## config.mk

```make
export PLATFORM = asap7
export DESIGN_NAME = icache_responder
export DESIGN_NICKNAME = d
export VERILOG_FILES = /design/src/rtl/icache_responder.sv
export SDC_FILE = /design/constraint.sdc
export NUM_CORES = 1
export LEC_CHECK = 0
export ABC_AREA = 1
export BUFFER_PORTS_ARGS = -buffer_cell BUFx2_ASAP7_75t_R
export CAP_MARGIN = 20
export CORE_MARGIN = 0.5
export CORE_UTILIZATION = 25
export CORNER = BC
export DETAILED_ROUTE_END_ITERATION = 12
export SLEW_MARGIN = 20
export SYNTH_ARGS = -nofsm -noshare
export SYNTH_HDL_FRONTEND = slang
export SYNTH_SLANG_ARGS = --single-unit
```

## constraint.sdc

```tcl
# times in ps, capacitances in fF
create_clock -name CLK -period 535 [get_ports CLK]
set_clock_uncertainty 15 [all_clocks]
set_input_delay 107 -clock CLK [delete_from_list [all_inputs] [get_ports CLK]]
set_output_delay 107 -clock CLK [all_outputs]
set_load 5 [all_outputs]
```

## src/rtl/icache_responder.sv

```systemverilog
// Direct-mapped, read-only instruction cache that fetches each missed word from the memory controller.
// Optional hit/miss counters are included when ICACHE_STATS_EN is defined.
module icache_responder #(
    parameter int SETS  = 16,
    parameter int IDX_W = 4,
    parameter int TAG_W = 26
) (
    input  logic        CLK,
    input  logic        RST,
    input  logic        imemREN,
    input  logic [31:0] imemaddr,
    output logic        ihit,
    output logic [31:0] imemload,
    output logic        iREN,
    output logic [31:0] iaddr,
    input  logic        iwait,
    input  logic [31:0] iload,
`ifdef ICACHE_STATS_EN
    output logic [31:0] hit_count,
    output logic [31:0] miss_count,
`endif
    input  logic        flush
);

    typedef enum logic {IDLE, FILL} state_t;

    state_t             state, next_state;
    logic [SETS-1:0]    valid_q;
    logic [TAG_W-1:0]   tag_q  [SETS];
    logic [31:0]        data_q [SETS];
    logic [31:0]        faddr;
    logic               fl_pend;

    logic [IDX_W-1:0]   idx, fidx;
    logic [TAG_W-1:0]   tag, ftag;
    logic               lookup_hit;
    logic               miss;
    logic               fill_done;
    logic               unused_lsb;

    assign idx        = imemaddr[IDX_W+1:2];
    assign tag        = imemaddr[31:IDX_W+2];
    assign fidx       = faddr[IDX_W+1:2];
    assign ftag       = faddr[31:IDX_W+2];
    assign lookup_hit = valid_q[idx] && (tag_q[idx] == tag);
    assign unused_lsb = ^imemaddr[1:0];

    always_ff @(posedge CLK) begin
        if (RST) begin
            state   <= IDLE;
            faddr   <= '0;
            valid_q <= '0;
            fl_pend <= 1'b0;
        end else begin
            state <= next_state;
            if (miss)
                faddr <= {imemaddr[31:2], 2'b00};
            // A flush seen at any point of a fill must keep that fill from allocating.
            if (flush)
                valid_q <= '0;
            else if (fill_done && !fl_pend)
                valid_q[fidx] <= 1'b1;
            if (fill_done)
                fl_pend <= 1'b0;
            else if (state == FILL && flush)
                fl_pend <= 1'b1;
        end
    end

    // Tag and data arrays are qualified by valid_q, so they carry no reset.
    always_ff @(posedge CLK) begin
        if (fill_done) begin
            tag_q[fidx]  <= ftag;
            data_q[fidx] <= iload;
        end
    end

    always_comb begin
        next_state = state;
        ihit       = 1'b0;
        imemload   = '0;
        iREN       = 1'b0;
        iaddr      = '0;
        miss       = 1'b0;
        fill_done  = 1'b0;
        case (state)
            IDLE: begin
                if (imemREN) begin
                    if (lookup_hit) begin
                        ihit     = 1'b1;
                        imemload = data_q[idx];
                    end else begin
                        miss       = 1'b1;
                        next_state = FILL;
                    end
                end
            end
            FILL: begin
                iREN  = 1'b1;
                iaddr = faddr;
                if (!iwait) begin
                    fill_done  = 1'b1;
                    next_state = IDLE;
                    if (imemREN && (imemaddr[31:2] == faddr[31:2]) && !flush && !fl_pend) begin
                        ihit     = 1'b1;
                        imemload = iload;
                    end
                end
            end
            default: next_state = IDLE;
        endcase
    end

`ifdef ICACHE_STATS_EN
    function automatic logic [31:0] sat_inc(input logic [31:0] v);
        return (v == 32'hFFFF_FFFF) ? v : v + 32'd1;
    endfunction

    always_ff @(posedge CLK) begin
        if (RST) begin
            hit_count  <= '0;
            miss_count <= '0;
        end else begin
            if (ihit)
                hit_count <= sat_inc(hit_count);
            if (miss)
                miss_count <= sat_inc(miss_count);
        end
    end
`endif

endmodule

```

==> results.md, run 1 <==
* Worst VDD drop at just under 0.005 V
* Status: finished with violations
* Fin Setup TNS at -824 ps
* Worst Tran Pin Value at between 200 and 300 ps
* Proportion of layout cells with a drive suffix above 1 at between 20% and 30%
* Skew-Pair Late Insertion Delay at ~77 ps
* PnR worst setup slack at -28.3 ps
* PnR Total Power at approximately 0.0076 W
* Hold Path Depth at 2
* I/O pins at between 100 and 150
* First-pass GRT wire length at about 27,000 um
* Final Util at 26.6%
* RSZ-0062 raised after global routing: yes
* Syn avg cell area at approximately 0.13 um2
* Most common cell after layout, fill and taps aside: DFFHQNx1
* MaxCap Viol Count at 0
* Failing checks: setup timing
* Vias at around 50,000
* TritonCTS buffer count at 48
* Remaining Overflow, GRT at 0
* Cell variety after synth at 35
* WL final at about 18,000 um
* Top cells by area, synth: DFFHQNx1, NAND2x1, OA21x2, AO21x1, OAI21x1
* Area leader, netlist: DFFHQNx1
* Pleak at a little under 500 nW
* Fill cell count at between 10,000 and 15,000
* Tcrit/Tclk final at 105%
* Routed len/inst at 2.90 um
* Area of the mapped netlist at between 700 and 800 um2
* Core area at 2890 um2
* R2R Path End: faddr[20]
* Drt drc at 0
* Vias in the first global route at between 40,000 and 50,000
* CTS tree: built
* FF+latch count, synth at ~980
* DIE AREA at between 3000 and 4000 um2
* Sink Count at between 900 and 1,000
* Arr. time, crit path at roughly 440 ps
* Cell row count at between 150 and 200
* Period minus WS final at ~560 ps
* N_diodes at 0
* Crit path max fanout at 10
* Area of the multi-input gates at around 380 um2
* Routability congestion estimate at 0.554
* WP data required at between 400 and 500 ps
* # port buffers at 130
* Worst setup EP type: output pin
* Final setup fails at 32
* Tot GR Track Use at 7.11%
* Most frequent cells in the layout: DFFHQNx1, NAND2x1, AO21x1
* H-tree levels at 2
* Drt first-iter violations at roughly 670
* Final ANT Viol Nets at 0
* Fmax at approximately 1800 MHz
* Hold EP: state
* DR vias/cell at between 7 and 8
* Initial Util at around a quarter
* Clock transition at path regs at 18 ps
* Final Max Tran Viols at 0
* PwrDens at a little under 10,000 nW/um2
* DIE WIDTH at about 55 um
* Sequential area share after synthesis at about two fifths
* Die Ht at 54.8 um
* Worst reg2reg path startpoint: tag_q[15][17]
* Final Hold Viols at 0
* Crit path launch type: input pin
* Yosys Warn Count at 1
* Min-delay src: RST
* Detailed Routing Iterations Pass 1 at 4
* Crit Path Class: input pin to output pin
* Path depth of the worst reg2reg path at 16
* Clock root buffer: BUFx16f
* Clk buf depth at 3
* Critical path origin: imemaddr[2]
* # nets final at approximately 5,800
* Pin count of the biggest net entering global routing at between 100 and 150
* R2R Setup Slk at 188 ps
* Rel. slew slack at approximately 18%
* Detailed Place HPWL at between 10,000 and 15,000 um
* Post-synth top area share at about two fifths
* Register Area at 285 um2
* Hold crit path type: input pin to register
* Syn Inst Count at between 5,000 and 6,000
* Synthesis-to-finish area growth at 6.33%
## Yosys cell counts
cell and number:
BUFx12f 13, BUFx6f 36, NOR3x1 7, AND5x2 1, AND5x1 1, AND4x1 8
INVx4 2, AOI22x1 15, XOR2x2 10, OAI21x1 311, OA22x2 36, OA211x2 2
OA21x2 742, AND3x1 58, BUFx3 39, TIELOx1 1, AO21x1 823, AO32x1 12
NAND3x1 14, NAND2x1 972, AOI21x1 232, NAND2x2 1, NOR2x2 29, AND2x2 177
BUFx5 10, BUFx2 434, NOR2x1 404, DFFHQNx1 976, INVx1 314, BUFx4 1
INVx6 1, AOI211x1 14, AND2x4 30, BUFx4f 10, OR2x2 1
## sequential cells by signal, indices dropped and copies added (netlist names)
signal / cells
data_q: 512
tag_q: 416
faddr: 30
valid_q: 16
fl_pend: 1
state: 1
## worst max path at each step
stage	end	slack, ps	cells past startpoint
after detailed placement	imemload[10]	-27	18
after floorplan	imemload[10]	67	14
final	imemload[3]	-28	20
after CTS	imemload[10]	-17	20
after global routing	imemload[3]	-41	19
after global placement	imemload[10]	-30	19
## kinds of logic (layout without fill, tap and decap cells)
kind of cell | count (synthesis) | count (layout) | share of synthesized area (%)
DFF | 976 | 976 | 39.3
AOI/OAI and AO/OA | 2187 | 2187 | 30.8
xor gates and xnor gates | 10 | 10 | 0.222
buffers and inverters | 860 | 841 | 8.32
and+or+nand+nor | 1703 | 1703 | 21.3
other | 1 | 2 | 0.00605
## worst max-delay path: stages
cell and delay (ps):
BUFx12f 10, BUFx6f 20, BUFx12f 17, BUFx6f 20
NAND2x1 14, AOI21x1 11, INVx1 9, AOI21x1 9
NAND2x1 14, NAND3x1 11, NAND2x1 11, NOR2x1 9
NAND2x1 11, NOR2x1 12, NAND2x1 16, NOR2x1 22
NAND2x2 27, BUFx6f 25, OAI21x1 8, BUFx2 21
## report_power, final
part,internal [W],total (W),switching (W)
combinational,0.000839,0.00155,0.000713
clock,0.00138,0.00241,0.00103
sequential,0.00340,0.00369,0.000282
## metal layers
layer	up-vias	global-route usage, %	routed length, um
M1	18700	-	-
M7	-	0	0
M3	2596	14.0	8550
M4	178	1.36	1590
M2	28500	18.5	7960
M6	0	0	0
M5	0	0.619	219
## timing repair
| action | 4_1_cts | 5_1_grt |
|---|---|---|
| hold buffers | 0 | 0 |
| gates resized for setup | 59 | 1 |
| setup endpoints to repair | 32 | 33 |
| cloned | 6 | 0 |
| setup buffers | 19 | 0 |
| pin swaps | 27 | 1 |
| hold endpoints to repair | 0 | 0 |
## final cells by class
cell class | count | share of cell area, %
tap | 599 | 2.27
inverter | 317 | 1.86
timing repair buffer | 436 | 5.95
clock buffer | 73 | 3.18
multi-input combinational | 3900 | 49.4
tie | 2 | 0.0114
clock inverter | 13 | 0.301
sequential | 976 | 37.0
timing repair inverter | 2 | 0.0303
## through the flow
step	hold WS, ps	cells	instance area [um2]	setup WS [ps]
CTS	15.1	6318	769	-17.4
floorplan	28.0	5738	723	66.9
global route	14.9	6318	769	-41.2
finish	20.7	6318	769	-28.3
detailed placement	28.7	6207	736	-27.2
global placement	28.8	6207	736	-29.8
Note: power is estimated with default switching activity, not from simulation.
==> inputs of run 2 (changes only) <==
Settings changed: CORE_MARGIN 0.5 to unset.
==> results.md, run 2 (synthesized netlist as in run 1, its figures left out) <==
* Final Util at 26.8% (was 26.6%)
* Hold crit path type: input pin to register (unchanged)
* Min-delay src: RST (unchanged)
* Vias at 50,300 (was 49,900)
* Worst setup EP type: output pin (unchanged)
* Crit path max fanout at 7 (was 10)
* Status: finished with violations (unchanged)
* CTS tree: built (unchanged)
* Detailed Routing Iterations Pass 1 at 4 (unchanged)
* WP data required at 413 ps (about the same)
* Sink Count at 976 (unchanged)
* PnR worst setup slack at -27.0 ps (was -28.3 ps)
* Cell Chain, Critical Path: BUFx16f, BUFx12f, BUFx12f, BUFx12f, AND2x4, OAI21x1, NOR2x1, INVx1, NAND2x1, AOI21x1, NOR2x1, NAND2x1, NOR2x1, NAND3x1, NOR2x1, NAND2x2, BUFx6f, BUFx6f, OAI21x1, BUFx3 (was BUFx12f, BUFx6f, BUFx12f, BUFx6f, NAND2x1, AOI21x1, INVx1, AOI21x1, NAND2x1, NAND3x1, NAND2x1, NOR2x1, NAND2x1, NOR2x1, NAND2x1, NOR2x1, NAND2x2, BUFx6f, OAI21x1, BUFx2)
* Tot GR Track Use at 6.91% (was 7.11%)
* Most frequent cells in the layout: DFFHQNx1, NAND2x1, AO21x1 (unchanged)
* TritonCTS buffer count at 47 (was 48)
* Initial Util at 25.2% (was 25.1%)
* R2R Setup Slk at 180 ps (was 188 ps)
* Drt first-iter violations at 846 (was 669)
* Cell row count at 198 (was 199)
* Arr. time, crit path at 440 ps (was 441 ps)
* Fmax at 1780 MHz (about the same)
* Clock root buffer: BUFx16f (unchanged)
* Final Max Tran Viols at 0 (unchanged)
* H-tree levels at 2 (unchanged)
* DIE WIDTH at 55.8 um (was 54.8 um)
* Fill cell count at 12,000 (was 12,100)
* Period minus WS final at 562 ps (was 563 ps)
* Worst reg2reg path startpoint: tag_q[2][4] (was tag_q[15][17])
* DR vias/cell at 7.95 (was 7.90)
* Final setup fails at 32 (unchanged)
* Remaining Overflow, GRT at 0 (unchanged)
* Most common cell after layout, fill and taps aside: DFFHQNx1 (unchanged)
* Tcrit/Tclk final at 105% (about the same)
* # nets final at 5,760 (was 5,752)
* Rel. slew slack at 30.9% (was 17.8%)
* Placed cells at 6,204 (was 6,207)
* Failing checks: setup timing (unchanged)
* Clk buf depth at 3 (unchanged)
* RSZ-0062 raised after global routing: yes (unchanged)
* Max incr delay on CP at 21 ps (was 27 ps)
* Path depth of the worst reg2reg path at 17 (was 16)
* M4 WL at 1610 um (was 1590 um)
* Worst Tran Pin Value at 221 ps (was 263 ps)
* Biggest regs: data_q (512), tag_q (416), faddr (30) (unchanged)
* Post-CTS Hold Buffers at 0 (unchanged)
* Hold Path Depth at 2 (unchanged)
* Synthesis-to-finish area growth at 6.49% (was 6.33%)
* Area of the multi-input gates at 380 um2 (about the same)
* First-pass GRT wire length at 26,800 um (about the same)
* MaxCap Viol Count at 0 (unchanged)
* DIE AREA at 3110 um2 (was 3000 um2)
* WL final at 18,500 um (was 18,300 um)
* Drt drc at 0 (unchanged)
* Non-filler cells, final at 6,324 (was 6,318)
* Core area at 2870 um2 (was 2890 um2)
* Crit path launch type: input pin (unchanged)
* Pleak at 499 nW (was 495 nW)
* Final Hold Viols at 0 (unchanged)
* Final ANT Viol Nets at 0 (unchanged)
* Pin count of the biggest net entering global routing at 106 (was 102)
* R2R Path End: faddr[5] (was faddr[20])
* PwrDens at 9920 nW/um2 (was 9950 nW/um2)
* Crit Path Class: input pin to output pin (unchanged)
* Proportion of layout cells with a drive suffix above 1 at 27.7% (was 27.6%)
* Vias in the first global route at 43,400 (was 44,000)
* Fin Setup TNS at -674 ps (was -824 ps)
* M2 Routed Length at 7910 um (was 7960 um)
* Die Ht at 55.8 um (was 54.8 um)
* I/O pins at 135 (unchanged)
* Skew-Pair Late Insertion Delay at 78 ps (was 77 ps)
* Register Area at 285 um2 (unchanged)
* WL M3 at 8720 um (was 8550 um)
* Biggest register: data_q (unchanged)
* # port buffers at 130 (unchanged)
* Max reg flops at 512 (unchanged)
* DP Worst Slack at -34.2 ps (was -27.2 ps)
* Routed len/inst at 2.93 um (was 2.90 um)
* Clock transition at path regs at 15 ps (was 18 ps)
* Minimum hold slack at 26.0 ps (was 20.7 ps)
* Routability congestion estimate at 0.558 (was 0.554)
* Worst VDD drop at 0.00527 V (was 0.00494 V)
* CP most frequent cell: NOR2x1 (was NAND2x1)
* Detailed Place HPWL at 11,900 um (was 11,700 um)
* Slowest cell on the critical path: NOR2x1 (was NAND2x2)
* Hold EP: state (unchanged)
* N_diodes at 0 (unchanged)
## run 2: cell count changes in the layout (fill, tap and decap cells not counted), sizes merged
cell,previous run,this run
INV,328,330
CKINVDC,4,3
BUF,509,517
## run 2: worst max-delay path, delay by kind of cell
family                 cells  cell delay (ps)
buffers and inverters      8              131
and+or+nand+nor            9              125
AOI/OAI and AO/OA          3               37
## run 2: layer usage
metal | track usage, % | part of all wire [%]
M7 | 0 | 0
M6 | 0 | 0
M5 | 0.634 | 1.4
M4 | 1.39 | 8.7
M3 | 13.7 | 47
M2 | 17.8 | 43
## run 2: repair_timing
action                                 in CTS  in global routing
gates resized for setup                    88                  7
cloned                                      8                  0
setup endpoints to repair                  33                 33
endpoints found under the hold margin       0                  0
pin swaps                                  32                  8
setup buffers                              22                  5
## run 2: layout make-up
cell class | count | share of cell area, %
Timing Repair inverter | 2 | 0.0397
Sequential cell | 976 | 36.9
Multi-Input combinational cell | 3900 | 49.3
Inverter | 317 | 1.85
Clock inverter | 14 | 0.271
Clock buffer | 72 | 3.17
Timing Repair Buffer | 445 | 6.14
Tap cell | 596 | 2.26
Tie cell | 2 | 0.0114
## run 2: stage by stage
step / area, um2 / power (W)
finish: 770 / 0.00764
global route: 770 / 0.00781
CTS: 770 / 0.00765
detailed placement: 736 / 0.00531
global placement: 736 / 0.00530
floorplan: 723 / 0.00514
## run 2: where the power goes
group | internal (W) | total (W) | switching [W] | leakage, nW
Combinational | 0.000842 | 0.00156 | 0.000719 | 340
Sequential | 0.00340 | 0.00368 | 0.000275 | 133
Clock | 0.00138 | 0.00240 | 0.00102 | 26.1
Total | 0.00562 | 0.00764 | 0.00202 | 499
## run 2: worst max-delay path by stage
stage,depth (start not counted),slack [ps],startpoint,endpoint
6_report,20,-27,imemaddr[2],imemload[10]
5_1_grt,20,-36,imemaddr[2],imemload[10]
4_1_cts,18,-14,imemaddr[2],imemload[10]
3_5_place_dp,19,-34,imemaddr[2],imemload[10]
3_3_place_gp,19,-35,imemaddr[2],imemload[10]
2_1_floorplan,14,67,imemaddr[5],imemload[10]
==> inputs of run 3 (changes only) <==
Settings changed: CAP_MARGIN 20 to unset, CORE_ASPECT_RATIO set to 1.2.
==> results.md, run 3 (synthesized netlist as in run 1, its figures left out) <==
* CTS tree: built (unchanged)
* R2R Setup Slk at 180 ps (about the same)
* Max reg flops at 512 (unchanged)
* Period minus WS final at 560 ps (was 562 ps)
* Biggest regs: data_q (512), tag_q (416), faddr (30) (unchanged)
* Fin area at 772 um2 (was 770 um2)
* # nets final at 5,791 (was 5,760)
* PnR worst setup slack at -25.0 ps (was -27.0 ps)
* Worst setup EP type: output pin (unchanged)
* Drt drc at 0 (unchanged)
* DP Worst Slack at -28.5 ps (was -34.2 ps)
* Vias in the first global route at 44,100 (was 43,400)
* Failing checks: setup timing (unchanged)
* Routed len/inst at 2.91 um (was 2.93 um)
* Tot GR Track Use at 6.86% (was 6.91%)
* Drt first-iter violations at 682 (was 846)
* Switching Power at 0.00201 W (was 0.00202 W)
* Fill cell count at 12,100 (was 12,000)
* Slowest cell on the critical path: BUFx6f (was NOR2x1)
* Minimum hold slack at 26.7 ps (was 26.0 ps)
* Max incr delay on CP at 24 ps (was 21 ps)
* MaxCap Viol Count at 0 (unchanged)
* DIE WIDTH at 51.1 um (was 55.8 um)
* Skew-Pair Late Insertion Delay at 77 ps (was 78 ps)
* Non-filler cells, final at 6,305 (was 6,324)
* M4 WL at 1560 um (was 1610 um)
* WP data required at 413 ps (about the same)
* Combinational share of power at 20.1% (was 20.4%)
* DIE AREA at 3110 um2 (about the same)
* Hold crit path type: input pin to register (unchanged)
* Cell row count at 217 (was 198)
* Clk buf depth at 3 (unchanged)
* Biggest register: data_q (unchanged)
* Most frequent cells in the layout: DFFHQNx1, NAND2x1, AO21x1 (unchanged)
* Pin count of the biggest net entering global routing at 90 (was 106)
* M2 Routed Length at 7830 um (was 7910 um)
* Sequential Power Share at 47.5% (was 48.1%)
* WL final at 18,400 um (was 18,500 um)
* Final Hold Viols at 0 (unchanged)
* Rel. slew slack at 24.9% (was 30.9%)
* Worst VDD drop at 0.00618 V (was 0.00527 V)
* Worst Tran Pin Value at 240 ps (was 221 ps)
* N_diodes at 0 (unchanged)
* First-pass GRT wire length at 26,700 um (was 26,800 um)
* CP delay by family, top: simple AND/OR/NAND/NOR gates (was buffers and inverters)
* Die Ht at 60.9 um (was 55.8 um)
* Routability congestion estimate at 0.557 (was 0.558)
* Initial Util at 25.2% (about the same)
* Placed cell areas at 738 um2 (was 736 um2)
* Hold Path Depth at 2 (unchanged)
* PwrDens at 10,000 nW/um2 (was 9920 nW/um2)
* # port buffers at 130 (unchanged)
* Cell Chain, Critical Path: BUFx12f, BUFx12f, BUFx12f, BUFx3, AOI21x1, OAI21x1, NAND2x1, INVx1, NOR2x1, OAI21x1, NAND2x1, NOR2x1, NAND2x1, NOR2x1, NAND2x1, NOR2x2, NAND2x2, BUFx6f, OAI21x1, BUFx3 (was BUFx16f, BUFx12f, BUFx12f, BUFx12f, AND2x4, OAI21x1, NOR2x1, INVx1, NAND2x1, AOI21x1, NOR2x1, NAND2x1, NOR2x1, NAND3x1, NOR2x1, NAND2x2, BUFx6f, BUFx6f, OAI21x1, BUFx3)
* Sink Count at 976 (unchanged)
* Detailed Place HPWL at 11,800 um (was 11,900 um)
* PnR Total Power at 0.00776 W (was 0.00764 W)
* CP Buf/Inv Count at 7 (was 8)
* H-tree levels at 2 (unchanged)
* Arr. time, crit path at 438 ps (was 440 ps)
* Sw Share at 25.9% (was 26.4%)
* Top sig layer: M5
* Int Power at 0.00574 W (was 0.00562 W)
* Number of cells on the critical path at 20 (unchanged)
* Crit path max fanout at 8 (was 7)
* WL M3 at 8730 um (was 8720 um)
* Clock root buffer: BUFx16f (unchanged)
* Clock power frac at 32.4% (was 31.4%)
* Path depth of the worst reg2reg path at 15 (was 17)
* TritonCTS buffer count at 50 (was 47)
* Crit Path Class: input pin to output pin (unchanged)
* I/O pins at 135 (unchanged)
* Status: finished with violations (unchanged)
* RSZ-0062 raised after global routing: yes (unchanged)
* Final Max Tran Viols at 0 (unchanged)
* Vias at 49,700 (was 50,300)
* Placed cells at 6,185 (was 6,204)
* Remaining Overflow, GRT at 0 (unchanged)
* Final setup fails at 32 (unchanged)
* Tcrit/Tclk final at 105% (about the same)
* Final ANT Viol Nets at 0 (unchanged)
* Clock transition at path regs at 15 ps (about the same)
* CP most frequent cell: NAND2x1 (was NOR2x1)
* Core area at 2870 um2 (about the same)
* Crit path launch type: input pin (unchanged)
* DR vias/cell at 7.88 (was 7.95)
* Post-CTS Hold Buffers at 0 (unchanged)
* Synthesis-to-finish area growth at 6.77% (was 6.49%)
* Most common cell after layout, fill and taps aside: DFFHQNx1 (unchanged)
* Pleak at 502 nW (was 499 nW)
* Detailed Routing Iterations Pass 1 at 4 (unchanged)
* Proportion of layout cells with a drive suffix above 1 at 28.1% (was 27.7%)
* Fmax at 1790 MHz (was 1780 MHz)
## run 3: cell count changes in the layout (fill, tap and decap cells not counted), sizes merged
cell,change
CKINVDC,-2
INV,-6
BUF,+42
## run 3: worst paths after layout
kind | start | to
max reg2reg | tag_q[4][20] | faddr[5]
min | RST | state
max | imemaddr[2] | imemload[14]
min reg2reg | tag_q[13][25] | tag_q[13][25]
## run 3: worst register-to-register path: stages (launching register included)
cell and delay (ps):
DFFHQNx1 35, INVx1 12, NAND2x1 8, AO21x1 17, AOI21x1 10, NAND2x1 9
NAND2x1 17, XOR2x2 32, NOR3x1 16, NAND3x1 29, BUFx3 17, BUFx3 12
OAI21x1 11, BUFx6f 28, AND2x4 65, NOR2x2 7
## run 3: through the flow
stage	utilization [%]	TNS, ps
floorplan	-	0
global placement	25.7	-934
detailed placement	25.7	-797
CTS	26.8	-379
global route	26.9	-970
finish	26.9	-702
## run 3: cell type report
type                    count  area [um2]  share of cell area (%)
multi-input cells        3900         380                    49.2
flip-flops and latches    976         285                    36.8
repair buffers            475        49.6                    6.43
clock buffers              84        26.9                    3.49
well taps                 543        15.8                    2.05
inverters                 317        14.2                    1.84
clock inverters             8        1.17                   0.151
tie cells                   2      0.0875                  0.0113
## run 3: per-layer routing
layer	track usage [%]	vias to the layer above
M3	13.9	2504
M5	0.697	0
M1	-	18700
M6	0	0
M2	17.3	28300
M4	1.31	136
M7	0	-
## run 3: power groups by stage
stage                     clock, W  sequential (W)  combinational [W]
after floorplan                  0         0.00375            0.00139
after global placement           0         0.00378            0.00153
after detailed placement         0         0.00378            0.00153
after CTS                  0.00253         0.00368            0.00155
after global routing       0.00261         0.00370            0.00163
final                      0.00252         0.00368            0.00156
## run 3: repair_timing
item	in CTS	in global routing
setup buffers	19	6
pin swaps	32	19
endpoints found under the hold margin	0	0
gates resized for setup	57	13
gates cloned	4	0
endpoints found under the setup margin	32	32
